<file path="src/rtl/uartreader_if.sv">
// rtl/uartreader_if.sv - RX FIFO write-side handshake between uartreader and the RX FIFO
interface uartreader_if #(
  parameter int DATA_WIDTH = 16
) ();
  logic                  fifo_full;
  logic                  fifo_write_en;
  logic [DATA_WIDTH-1:0] fifo_data;

  modport master (
    input  fifo_full,
    output fifo_write_en,
    output fifo_data
  );

  modport slave (
    output fifo_full,
    input  fifo_write_en,
    input  fifo_data
  );
endinterface

</file>
<file path="src/rtl/uartreader.sv">
// rtl/uartreader.sv - oversampling UART receiver feeding the RX FIFO via a one-entry hold register (optional UARTREADER_PARITY_EN selects 8E1)
module uartreader #(
  parameter int CLK_FREQ   = 50_000_000,
  parameter int BAUD       = 115200,
  parameter int OVERSAMPLE = 16,
  parameter int DATA_WIDTH = 16
) (
  input  logic          clk,
  input  logic          rst,
  input  logic          rx,
  input  logic          clear_status,
  output logic          frame_err,
  output logic          overrun,
  output logic          parity_err,
  output logic          busy,
  uartreader_if.master  fifo
);

  localparam int DIV = CLK_FREQ / (BAUD * OVERSAMPLE);
  localparam int TW  = (DIV > 1) ? $clog2(DIV) : 1;
  localparam int SCW = $clog2(OVERSAMPLE);
  localparam logic [TW-1:0]  TICK_LAST = TW'(DIV - 1);
  localparam logic [SCW-1:0] SC_MID    = SCW'(OVERSAMPLE / 2 - 1);
  localparam logic [SCW-1:0] SC_LAST   = SCW'(OVERSAMPLE - 1);

  typedef enum logic [2:0] {
    S_IDLE,
    S_START,
    S_DATA,
`ifdef UARTREADER_PARITY_EN
    S_PAR,
`endif
    S_STOP,
    S_BREAK
  } state_t;

  state_t         state, state_n;
  logic           rx_meta, rx_s;
  logic [TW-1:0]  tcnt;
  logic           tick;
  logic [SCW-1:0] sc, sc_n;
  logic [2:0]     bitcnt, bitcnt_n;
  logic [7:0]     shift, shift_n;
  logic           done, frame_set, par_set;
  logic           pending;
  logic [7:0]     hold;
  logic           wr;
  logic [DATA_WIDTH-1:0] data_ext;
`ifdef UARTREADER_PARITY_EN
  logic           par_bad, par_bad_n;
`endif

  // Two-flop synchronizer; idle-high so reset does not look like a start bit
  always_ff @(posedge clk or posedge rst) begin
    if (rst) begin
      rx_meta <= 1'b1;
      rx_s    <= 1'b1;
    end else begin
      rx_meta <= rx;
      rx_s    <= rx_meta;
    end
  end

  assign tick = (tcnt == TICK_LAST);

  // Free-running sample-tick divider
  always_ff @(posedge clk or posedge rst) begin
    if (rst)       tcnt <= '0;
    else if (tick) tcnt <= '0;
    else           tcnt <= tcnt + 1'b1;
  end

  // Receiver state and datapath registers
  always_ff @(posedge clk or posedge rst) begin
    if (rst) begin
      state  <= S_IDLE;
      sc     <= '0;
      bitcnt <= '0;
      shift  <= '0;
`ifdef UARTREADER_PARITY_EN
      par_bad <= 1'b0;
`endif
    end else begin
      state  <= state_n;
      sc     <= sc_n;
      bitcnt <= bitcnt_n;
      shift  <= shift_n;
`ifdef UARTREADER_PARITY_EN
      par_bad <= par_bad_n;
`endif
    end
  end

  // Frame sequencing: start qualification, mid-bit sampling, stop/break handling
  always_comb begin
    state_n   = state;
    sc_n      = sc;
    bitcnt_n  = bitcnt;
    shift_n   = shift;
    done      = 1'b0;
    frame_set = 1'b0;
    par_set   = 1'b0;
`ifdef UARTREADER_PARITY_EN
    par_bad_n = par_bad;
`endif
    case (state)
      S_IDLE: begin
        if (tick && !rx_s) begin
          sc_n    = '0;
          state_n = S_START;
        end
      end
      S_START: begin
        if (tick) begin
          if (sc == SC_MID) begin
            if (rx_s) begin
              state_n = S_IDLE;
            end else begin
              sc_n     = '0;
              bitcnt_n = '0;
              state_n  = S_DATA;
            end
          end else begin
            sc_n = sc + 1'b1;
          end
        end
      end
      S_DATA: begin
        if (tick) begin
          if (sc == SC_LAST) begin
            shift_n  = {rx_s, shift[7:1]};
            sc_n     = '0;
            bitcnt_n = bitcnt + 1'b1;
            if (bitcnt == 3'd7) begin
`ifdef UARTREADER_PARITY_EN
              state_n = S_PAR;
`else
              state_n = S_STOP;
`endif
            end
          end else begin
            sc_n = sc + 1'b1;
          end
        end
      end
`ifdef UARTREADER_PARITY_EN
      S_PAR: begin
        if (tick) begin
          if (sc == SC_LAST) begin
            par_bad_n = (rx_s != (^shift));
            sc_n      = '0;
            state_n   = S_STOP;
          end else begin
            sc_n = sc + 1'b1;
          end
        end
      end
`endif
      S_STOP: begin
        if (tick) begin
          if (sc == SC_LAST) begin
            sc_n = '0;
            if (rx_s) begin
`ifdef UARTREADER_PARITY_EN
              if (par_bad) par_set = 1'b1;
              else         done    = 1'b1;
`else
              done = 1'b1;
`endif
              state_n = S_IDLE;
            end else begin
              frame_set = 1'b1;
              state_n   = S_BREAK;
            end
          end else begin
            sc_n = sc + 1'b1;
          end
        end
      end
      S_BREAK: begin
        if (rx_s) state_n = S_IDLE;
      end
      default: state_n = S_IDLE;
    endcase
  end

  assign busy = (state != S_IDLE);
  assign wr   = pending & ~fifo.fifo_full;

  // Hold register: a byte arriving while the previous one drains still gets captured
  always_ff @(posedge clk or posedge rst) begin
    if (rst) begin
      pending <= 1'b0;
      hold    <= '0;
    end else if (done && (!pending || wr)) begin
      hold    <= shift;
      pending <= 1'b1;
    end else if (wr) begin
      pending <= 1'b0;
    end
  end

  // Sticky status bits; a same-cycle event beats clear_status
  always_ff @(posedge clk or posedge rst) begin
    if (rst) begin
      frame_err <= 1'b0;
      overrun   <= 1'b0;
    end else begin
      if (frame_set)          frame_err <= 1'b1;
      else if (clear_status)  frame_err <= 1'b0;
      if (done && pending && !wr) overrun <= 1'b1;
      else if (clear_status)      overrun <= 1'b0;
    end
  end

`ifdef UARTREADER_PARITY_EN
  // Sticky parity error
  always_ff @(posedge clk or posedge rst) begin
    if (rst)               parity_err <= 1'b0;
    else if (par_set)      parity_err <= 1'b1;
    else if (clear_status) parity_err <= 1'b0;
  end
`else
  assign parity_err = par_set;
`endif

  // Zero-extend the held byte onto the FIFO data bus
  always_comb begin
    data_ext      = '0;
    data_ext[7:0] = hold;
  end

  assign fifo.fifo_write_en = wr;
  assign fifo.fifo_data     = data_ext;

endmodule

</file>
<file path="src/flat_wrapper.sv">
// flat-port wrapper written by rule: the top's interface ports become plain ports
module uartreader_flat 
#(
  parameter int CLK_FREQ   = 50_000_000,
  parameter int BAUD       = 115200,
  parameter int OVERSAMPLE = 16,
  parameter int DATA_WIDTH = 16
)
  (clk, rst, rx, clear_status, frame_err, overrun, parity_err, busy, fifo_fifo_full, fifo_fifo_write_en, fifo_fifo_data);
  uartreader_if #(.DATA_WIDTH(DATA_WIDTH)) fifo_i ();
  input  logic clk;
  input  logic rst;
  input  logic rx;
  input  logic clear_status;
  output logic frame_err;
  output logic overrun;
  output logic parity_err;
  output logic busy;
  input wire logic [$bits(fifo_i.fifo_full)-1:0] fifo_fifo_full;
  output wire logic [$bits(fifo_i.fifo_write_en)-1:0] fifo_fifo_write_en;
  output wire logic [$bits(fifo_i.fifo_data)-1:0] fifo_fifo_data;
  assign fifo_i.fifo_full = fifo_fifo_full;
  assign fifo_fifo_write_en = fifo_i.fifo_write_en;
  assign fifo_fifo_data = fifo_i.fifo_data;
  uartreader #(.CLK_FREQ(CLK_FREQ), .BAUD(BAUD), .OVERSAMPLE(OVERSAMPLE), .DATA_WIDTH(DATA_WIDTH)) u_core (.clk(clk), .rst(rst), .rx(rx), .clear_status(clear_status), .frame_err(frame_err), .overrun(overrun), .parity_err(parity_err), .busy(busy), .fifo(fifo_i));
endmodule
</file>
<file path="config.mk">
export PLATFORM = ihp-sg13g2
export DESIGN_NAME = uartreader_flat
export DESIGN_NICKNAME = d
export VERILOG_FILES = /design/src/rtl/uartreader_if.sv /design/src/rtl/uartreader.sv /design/src/flat_wrapper.sv
export SDC_FILE = /design/constraint.sdc
export NUM_CORES = 1
export LEC_CHECK = 0
export ABC_AREA = 0
export BUFFER_PORTS_ARGS = -buffer_cell sg13g2_buf_4
export CORE_AREA = 24 24 98 101
export CTS_CLUSTER_DIAMETER = 50
export DETAILED_ROUTE_END_ITERATION = 16
export DIE_AREA = 0 0 122 125
export PLACE_DENSITY = 0.83
export SLEW_MARGIN = 10
export SYNTH_ARGS = -nofsm -noshare
export SYNTH_HDL_FRONTEND = slang
export SYNTH_SLANG_ARGS = --single-unit
export TNS_END_PERCENT = 10
</file>
<file path="constraint.sdc">
create_clock -name clk -period 1.95 [get_ports clk]
set_input_delay 0.0975 -clock clk [delete_from_list [all_inputs] [get_ports clk]]
set_output_delay 0.0975 -clock clk [all_outputs]
set_load 0.005 [all_outputs]
</file>
==> out/metrics.cfg, run 1 <==
[status]
status=completed

[place]
routabilityCongestion=0.5422
placed_area_um2=3380
numPortBuffers=16
hpwlAfterDp_um=3864

[cts]
clkSlewWorstSetupHoldPaths_ns=0.04
cts_root_buffer=buf_4
ctsHtreeMaxLevel=3
clock_path_buffers=2
clock_sinks=36
cts_tree=built
insertion_delay_ns=0.22
postCtsSetupBuffers=0
cts_inserted_buffers=9

[pwr]
switching_share_pct=13.50
power.internal_mw=1.176
p_per_area_nw_per_um2=383.2
p_comb_share_pct=2.4
p_leak_nw=130.3
clock_power_share_pct=24.8
peakVddDrop_mv=1.811
p_sw_mw=0.1837
seqPwrFrac_pct=72.9

[logic_synthesis]
synth-seq-cells=36
synth_area_per_cell_um2=18.67
synth_cell_types=27
ys_seq_area_share_pct=56.22
synth_cells=168
ys.flop_type=dfrbpq_1
yosysTopAreaCellShare_pct=56.22
synthesis.area_um2=3137
synth_xor_area_share_pct=0.9254
yosys.area_share.simple_pct=18.74
synth_compound_area_share_pct=8.789
yosys_warnings=1
synth_top_cell_by_area=dfrbpq_1
synth_comb_area_leader=simple AND/OR/NAND/NOR gates
yosys-top-cells-area=dfrbpq_1 (56%), mux2_1 (9.8%), o21ai_1 (4.9%)
synth.area.mux_share_pct=9.833

[finish]
area_growth_pct=13.13
final_layout_size_suffix_gt1_share_pct=14.36
layout_commonest_cell=dfrbpq_1
final_cell_mix=dfrbpq_1 (36), buf_4 (25), o21ai_1 (17), mux2_1 (17), nand2b_1 (12)
antenna_cells=0
design_area_um2=3549
fin_nets=205

[sta]
report.final.slew_viol_count=0
setup_viol=0
period_share_pct=73.37
worst_pin_slew_ns=0.4435
finalHoldViolations=0
fin_skew_ns=0.004240
rsz0062_at_grt=false
tns_ns=0
drv_fanout=0
max_freq_mhz=698.9
fin_crit_ns=1.431
slew_headroom_pct=82.31

[setup_path]
cpMaxStageDelayCell=nand3b_1
cp_cell_sequence=nand2b_2 > nor4_2 > nand3b_1 > nand2b_1 > o21ai_1
required_ns=2.04
slowest_delay_ns=0.31
crit_fanout=7
arrival_ns=1.52
path_buf_inv=0
cp_top_family=simple AND/OR/NAND/NOR gates
critical_path_class=reg2reg
worstSetupEndpointType=register
cp-start-kind=register

[routing]
wl_metal3_um=2166
drc=0
detail-route-antenna-nets=0
routedWlPerCell_um=24.70
num_vias=1268
top_layer=Metal4
drt_first_pass_iters=4
drtIter0Drc=91
metal2_length_um=2625
post_drt_via_cell_ratio=6.277
wl_um=4990
wl_metal4_um=199

[floorplanning]
fp.dieW_um=122
ioPinCount=26
core_area_um2=5309
die_h_um=125
start_util_pct=59.09
num_rows=19
taps=0
dieArea_um2=15250

[global_route]
antenna_found_initial=0
grt_pass1_vias=1272
grt_max_degree=9
track_usage_pct=4.876
grt-ovfl-total=0
grt_pass1_wl_um=8092

[worst_hold_path]
hold_path_class=in2reg

[run]
maxCapViolations=0

## path summary, 6_finish.rpt
kind	slack, ns	to	startpoint	depth (start not counted)
max	0.52	u_core.bitcnt[2]	u_core.tcnt[2]	5
min	0.08	u_core.pending	fifo_fifo_full	3
max reg2reg	0.52	u_core.bitcnt[2]	u_core.tcnt[2]	5
min reg2reg	0.20	u_core.rx_s	u_core.rx_meta	0
max in group asynchronous	1.30	u_core.hold[1]	rst	4
min in group asynchronous	0.21	u_core.rx_meta	rst	2
## power by group through the flow
stage          registers, mW  logic (mW)  clock network, mW
2_1_floorplan           1.00      0.0213                  0
3_3_place_gp            1.00      0.0287                  0
3_5_place_dp            1.00      0.0299                  0
4_1_cts                0.991      0.0312              0.347
5_1_grt                0.990      0.0359              0.377
6_report               0.991      0.0320              0.337
## kinds of logic (layout without fill, tap and decap cells)
logic type / count (synthesis) / after routing
other: 1 / 9
AO/OA/AOI/OAI: 28 / 28
flip-flops: 36 / 36
multiplexers: 17 / 17
buffers and inverters: 22 / 48
AND/OR/NAND/NOR: 62 / 62
XOR/XNOR: 2 / 2
## layout make-up
class / instances / area [µm²]
tie cells: 9 / 65.32
multi-input cells: 109 / 1201
fillers: 258 / 1760
clock inverters: 4 / 21.77
inverters: 7 / 38.10
repair buffers: 28 / 328.4
flip-flops and latches: 36 / 1764
clock buffers: 9 / 130.6
## tightest hold or removal path, delay by kind of cell
kind                   cells  cell delay, ns
AOI/OAI and AO/OA          1            0.05
and+or+nand+nor            1            0.06
buffers and inverters      1            0.06
## synth_stat cells, types with 5 or more instances
master	n
dfrbpq_1	36
mux2_1	17
o21ai_1	17
buf_1	13
nand2b_1	12
nor2_1	10
nand2_1	9
nand3_1	8
inv_1	7
nand3b_1	7
nor2b_1	7
a21oi_1	5
## sequential cells by signal, indices dropped and copies added (netlist names)
| signal | cells |
|---|---|
| u_core.pending | 1 |
| u_core.tcnt | 5 |
| u_core.state | 3 |
| u_core.shift | 8 |
| u_core.rx_meta | 1 |
| u_core.hold | 8 |
| u_core.bitcnt | 3 |
| u_core.frame_err | 1 |
| u_core.rx_s | 1 |
| u_core.sc | 4 |
| u_core.overrun | 1 |
## routing by layer
| metal | up-vias | track usage [%] |
|---|---|---|
| Metal3 | 38 | 7.304 |
| Metal2 | 576 | 12.46 |
| Metal1 | 654 | - |
| Metal4 | 0 | 0.2722 |
| Metal5 | - | 0 |
## metrics by stage
stage	util [%]	worst slack, ns	std cells	power (mW)	hold slack [ns]
6_report	66.85	0.5192	202	1.360	0.08034
5_1_grt	66.85	0.3551	202	1.403	0.06653
4_1_cts	66.85	0.5210	202	1.369	0.07648
3_5_place_dp	63.67	0.5478	188	1.032	0.1869
3_3_place_gp	63.67	0.5806	188	1.031	0.1848
2_1_floorplan	-	0.8197	176	1.023	0.1483
## timing repair
action	4_1_cts	5_1_grt
hold buffers	1	0
hold endpoints to repair	1	0
resized for setup	0	0
Power figures use the tool's default switching activity.
==> inputs of run 2 (changes only) <==
- CORE_AREA: 24 24 98 101 -> 24 24 100 103
- DIE_AREA: 0 0 122 125 -> 0 0 124 127
- PLACE_DENSITY: 0.83 -> 0.79
- clock period: 1.95 -> 1.5 ns (I/O delays scaled with it)
==> out/metrics.cfg, run 2 (synthesis results as in run 1) <==
[status]
status=completed  ; unchanged

[sta]
rsz0062_at_grt=false  ; unchanged
worst_pin_slew_ns=0.2378  ; was 0.4435 ns
period_share_pct=85.44  ; was 73.37%
timing.final.ws_setup_ns=0.2184  ; was 0.5192 ns
max_freq_mhz=780.3  ; was 698.9 MHz
finalHoldViolations=0  ; unchanged
tns_ns=0  ; unchanged
fin_crit_ns=1.282  ; was 1.431 ns
fin_skew_ns=0.003432  ; was 0.004240 ns
slew_headroom_pct=90.52  ; was 82.31%
report.final.slew_viol_count=0  ; unchanged
setup_viol=0  ; unchanged
drv_fanout=0  ; unchanged

[floorplanning]
num_rows=20  ; was 19
ioPinCount=26  ; unchanged
fp.dieW_um=124  ; was 122 µm
dieArea_um2=15750  ; was 15,250 µm²
start_util_pct=54.72  ; was 59.09%
die_h_um=127  ; was 125 µm
core_area_um2=5734  ; was 5309 µm²
taps=0  ; unchanged

[routing]
wl_metal3_um=2356  ; was 2166 µm
detail-route-antenna-nets=0  ; unchanged
wl_um=5090  ; was 4990 µm
drt_first_pass_iters=4  ; unchanged
post_drt_via_cell_ratio=6.216  ; was 6.277
drc=0  ; unchanged
num_vias=1268  ; unchanged
drtIter0Drc=87  ; was 91
metal2_length_um=2561  ; was 2625 µm
routedWlPerCell_um=24.95  ; was 24.70 µm
wl_metal4_um=173  ; was 199 µm

[run]
maxCapViolations=0  ; unchanged

[place]
numPortBuffers=16  ; unchanged
routabilityCongestion=0.5166  ; was 0.5422
pre_cts_ws_ns=0.2288  ; was 0.5478 ns
dpl.cell_count=190  ; was 188
hpwlAfterDp_um=3800  ; was 3864 µm

[cts]
ctsHtreeMaxLevel=3  ; unchanged
clock_path_buffers=2  ; unchanged
cts_root_buffer=buf_4  ; unchanged
clock_sinks=36  ; unchanged
clkSlewWorstSetupHoldPaths_ns=0.04  ; about the same
cts_tree=built  ; unchanged
insertion_delay_ns=0.22  ; about the same
cts_inserted_buffers=9  ; unchanged
postCtsSetupBuffers=0  ; unchanged

[finish]
final_cell_mix=dfrbpq_1 (36), buf_4 (25), o21ai_1 (17), mux2_1 (17), buf_1 (13)  ; was dfrbpq_1 (36), buf_4 (25), o21ai_1 (17), mux2_1 (17), nand2b_1 (12)
reg_top3=u_core.hold (8), u_core.shift (8), u_core.tcnt (5)  ; unchanged
final_layout_size_suffix_gt1_share_pct=14.22  ; was 14.36%
fin_nets=207  ; was 205
layout_commonest_cell=dfrbpq_1  ; unchanged
area_growth_pct=13.59  ; was 13.13%
layout.cells.non_filler=204  ; was 202
antenna_cells=0  ; unchanged

[worst_hold_path]
min_path_cells=3  ; unchanged
hold_path_class=in2reg  ; unchanged
worstHoldStart=clear_status  ; was fifo_fifo_full
min_to=u_core.overrun  ; was u_core.pending

[pwr]
peakVddDrop_mv=1.760  ; was 1.811 mV
p_leak_nw=157.4  ; was 130.3 nW
p_per_area_nw_per_um2=498.5  ; was 383.2 nW/µm²

[setup_path]
required_ns=1.60  ; was 2.04 ns
arrival_ns=1.38  ; was 1.52 ns
cp_cell_sequence=inv_1 > nor2_1 > and4_1 > nand3b_1 > buf_1 > mux2_1  ; was nand2b_2 > nor4_2 > nand3b_1 > nand2b_1 > o21ai_1
crit_fanout=8  ; was 7
critical_path_class=reg2reg  ; unchanged
reg2reg_from=u_core.state[1]  ; was u_core.tcnt[2]
cp-start-kind=register  ; unchanged
r2r_setup_slack_ns=0.22  ; was 0.52 ns
slowest_delay_ns=0.25  ; was 0.31 ns
timing.rr.end=u_core.hold[6]  ; was u_core.bitcnt[2]
worstSetupEndpointType=register  ; unchanged
cpMaxStageDelayCell=dfrbpq_1  ; was nand3b_1
reg2reg_depth=6  ; was 5

[global_route]
antenna_found_initial=0  ; unchanged
grt_max_degree=9  ; unchanged
grt_pass1_wl_um=8121  ; was 8092 µm
grt-ovfl-total=0  ; unchanged
track_usage_pct=4.686  ; was 4.876%
grt_pass1_vias=1240  ; was 1,272

[run 2: cell types whose count changed in the layout (fill, tap and decap cells not counted)]
cell   before  now
buf_1      11   13
[run 2: how the worst max path moves through the flow]
| stage | startpoint | end | slack (ns) | cells after the start |
|---|---|---|---|---|
| after floorplan | u_core.tcnt[2] | u_core.bitcnt[1] | 0.37 | 5 |
| after global placement | u_core.tcnt[1] | u_core.shift[6] | 0.30 | 5 |
| after detailed placement | u_core.state[1] | u_core.hold[5] | 0.23 | 6 |
| after CTS | u_core.state[1] | u_core.hold[5] | 0.22 | 6 |
| after global routing | u_core.state[1] | u_core.hold[6] | 0.12 | 6 |
| final | u_core.state[1] | u_core.hold[6] | 0.22 | 6 |
[run 2: area by class of cell]
class	instances	area (µm²)
Multi-Input combinational cell	109	1201
Tie cell	9	65.32
Inverter	7	38.10
Sequential cell	36	1764
Clock buffer	9	130.6
Timing Repair Buffer	30	342.9
Clock inverter	4	21.77
Fill cell	285	2170
[run 2: timing repair]
item / CTS / global route
endpoints found under the hold margin: 1 / 0
gates resized for setup: 0 / 0
setup endpoints to repair: 0 / 0
hold buffers: 1 / 0
[run 2: power by group]
group	internal, mW	switching [mW]
Combinational	0.0161	0.0255
Sequential	1.29	0.00278
Clock	0.228	0.219
[run 2: routing by layer]
layer   vias up  share of wire (%)  GRT usage (%)
Metal2      574                 50          11.86
Metal3       37                 46          7.454
Metal4        0                3.4              0
Metal5        -                  0              0
Metal1      657                  -              -
[run 2: critical path, delay by kind of cell (launching register included)]
kind                   cells  cell delay, ns
and+or+nand+nor            3            0.43
buffers and inverters      2            0.30
muxes                      1            0.18
DFF                        1            0.25
[run 2: metrics by stage]
stage | instance area, µm² | power (mW) | hold slack [ns] | util (%)
3_5_place_dp | 3395 | 1.341 | 0.1866 | 59.21
2_1_floorplan | 3195 | 1.330 | 0.1258 | -
6_report | 3563 | 1.777 | 0.06487 | 62.15
3_3_place_gp | 3395 | 1.339 | 0.1849 | 59.21
5_1_grt | 3563 | 1.839 | 0.03485 | 62.15
4_1_cts | 3563 | 1.789 | 0.05110 | 62.15
==> inputs of run 3 (changes only) <==
- CTS_CLUSTER_DIAMETER: 50 -> default
- RECOVER_POWER: default -> 100
==> out/metrics.cfg, run 3 (synthesis results as in run 1) <==
[place]
routabilityCongestion=0.5166  ; unchanged
placed_area_um2=3395  ; unchanged
numPortBuffers=16  ; unchanged
pre_cts_ws_ns=0.2288  ; unchanged
hpwlAfterDp_um=3800  ; unchanged

[cts]
cts_tree=built  ; unchanged
ctsHtreeMaxLevel=3  ; unchanged
postCtsSetupBuffers=0  ; unchanged
insertion_delay_ns=0.22  ; about the same
cts_hold_buffers=1  ; unchanged
clkSlewWorstSetupHoldPaths_ns=0.04  ; about the same
cts_root_buffer=buf_4  ; unchanged
cts_inserted_buffers=9  ; unchanged
clock_path_buffers=2  ; unchanged
cts_resized=0  ; unchanged
clock_sinks=36  ; unchanged

[pwr]
seqPwrFrac_pct=72.6  ; was 72.5%
switching_share_pct=13.90  ; was 13.94%
peakVddDrop_mv=1.760  ; about the same
p_comb_share_pct=2.3  ; about the same
p_leak_nw=154.9  ; was 157.4 nW
p_per_area_nw_per_um2=498.8  ; was 498.5 nW/µm²
clock_power_share_pct=25.1  ; was 25.2%
p_sw_mw=0.2467  ; was 0.2477 mW
power.internal_mw=1.528  ; was 1.529 mW

[floorplanning]
taps=0  ; unchanged
dieArea_um2=15750  ; unchanged
start_util_pct=54.72  ; unchanged
num_rows=20  ; unchanged
die_h_um=127  ; unchanged
core_area_um2=5734  ; unchanged
ioPinCount=26  ; unchanged
fp.dieW_um=124  ; unchanged

[worst_hold_path]
hold_path_class=in2reg  ; unchanged

[setup_path]
arrival_ns=1.41  ; was 1.38 ns
crit_fanout=5  ; was 8
worstSetupEndpointType=register  ; unchanged
required_ns=1.61  ; was 1.60 ns
cp-start-kind=register  ; unchanged
critical_path_class=reg2reg  ; unchanged

[finish]
final_cell_mix=dfrbpq_1 (36), o21ai_1 (17), mux2_1 (17), dlygate4sd2_1 (14)  ; was dfrbpq_1 (36), buf_4 (25), o21ai_1 (17), mux2_1 (17), buf_1 (13)
reg_top3=u_core.hold (8), u_core.shift (8), u_core.tcnt (5)  ; unchanged
antenna_cells=0  ; unchanged
area_growth_pct=13.42  ; was 13.59%
design_area_um2=3558  ; was 3563 µm²
layout_commonest_cell=dfrbpq_1  ; unchanged
fin_nets=207  ; unchanged
final_layout_size_suffix_gt1_share_pct=6.863  ; was 14.22%

[routing]
wl_um=5101  ; was 5090 µm
routedWlPerCell_um=25.00  ; was 24.95 µm
drt_first_pass_iters=4  ; unchanged
drc=0  ; unchanged
detail-route-antenna-nets=0  ; unchanged
num_vias=1279  ; was 1,268
post_drt_via_cell_ratio=6.270  ; was 6.216
drtIter0Drc=84  ; was 87

[sta]
finalHoldViolations=0  ; unchanged
period_share_pct=86.98  ; was 85.44%
fin_crit_ns=1.305  ; was 1.282 ns
fin_skew_ns=0.003173  ; was 0.003432 ns
rsz0062_at_grt=false  ; unchanged
setup_viol=0  ; unchanged
max_freq_mhz=766.5  ; was 780.3 MHz
drv_fanout=0  ; unchanged
worst_pin_slew_ns=0.2345  ; was 0.2378 ns
tns_ns=0  ; unchanged
whs_ns=0.06475  ; was 0.06487 ns
slew_headroom_pct=90.65  ; was 90.52%
timing.final.ws_setup_ns=0.1954  ; was 0.2184 ns
report.final.slew_viol_count=0  ; unchanged

[run]
maxCapViolations=0  ; unchanged

[status]
status=completed  ; unchanged

[global_route]
grt_max_degree=9  ; unchanged
grt_pass1_vias=1240  ; unchanged
grt-ovfl-total=0  ; unchanged
antenna_found_initial=0  ; unchanged
grt_pass1_wl_um=8121  ; unchanged
track_usage_pct=4.686  ; unchanged

[run 3: cell types whose count changed in the layout (fill, tap and decap cells not counted), sizes merged]
| cell | change |
|---|---|
| buf | -14 |
| dlygate4sd2 | +14 |
[run 3: critical path: stages (launching register included)]
cell and delay [ns]:
dfrbpq_1 0.22, nand2b_1 0.18, nor4_2 0.24, buf_1 0.17, nor2b_1 0.14, mux2_1 0.18, nor2b_1 0.08
[run 3: power by group through the flow]
stage | clock network (mW) | registers, mW | logic, mW
2_1_floorplan | 0 | 1.30 | 0.0277
3_3_place_gp | 0 | 1.30 | 0.0368
3_5_place_dp | 0 | 1.30 | 0.0384
4_1_cts | 0.461 | 1.29 | 0.0404
5_1_grt | 0.506 | 1.29 | 0.0462
6_report | 0.446 | 1.29 | 0.0409
[run 3: stage by stage]
step	total power [mW]	utilization, %	cells
final	1.775	62.06	204
after global routing	1.838	62.06	204
after CTS	1.789	62.15	204
after detailed placement	1.341	59.21	190
after global placement	1.339	59.21	190
after floorplan	1.330	-	176
[run 3: layout make-up]
| type | count | area, µm² |
|---|---|---|
| fill | 287 | 2175 |
| sequential | 36 | 1764 |
| multi-input combinational | 109 | 1196 |
| timing repair buffer | 30 | 342.9 |
| clock buffer | 9 | 130.6 |
| tie | 9 | 65.32 |
| inverter | 7 | 38.10 |
| clock inverter | 4 | 21.77 |
[run 3: worst paths after layout]
path | startpoint | end | slack, ns | depth (start not counted)
max in group asynchronous | rst | u_core.sc[1] | 0.93 | 3
worst min register to register | u_core.rx_meta | u_core.rx_s | 0.20 | 0
worst min-delay path | clear_status | u_core.overrun | 0.06 | 3
min in group asynchronous | rst | u_core.shift[0] | 0.27 | 2
worst max-delay path | u_core.tcnt[2] | u_core.sc[3] | 0.20 | 6
worst max register to register | u_core.tcnt[2] | u_core.sc[3] | 0.20 | 6
[run 3: metal layers]
layer | up-vias | track usage [%] | wire length (µm) | part of all wire [%]
Metal1 | 656 | - | - | -
Metal4 | 2 | 0 | 141 | 2.8
Metal5 | - | 0 | 3 | 0.059
Metal3 | 34 | 7.454 | 2365 | 46
Metal2 | 587 | 11.86 | 2591 | 51
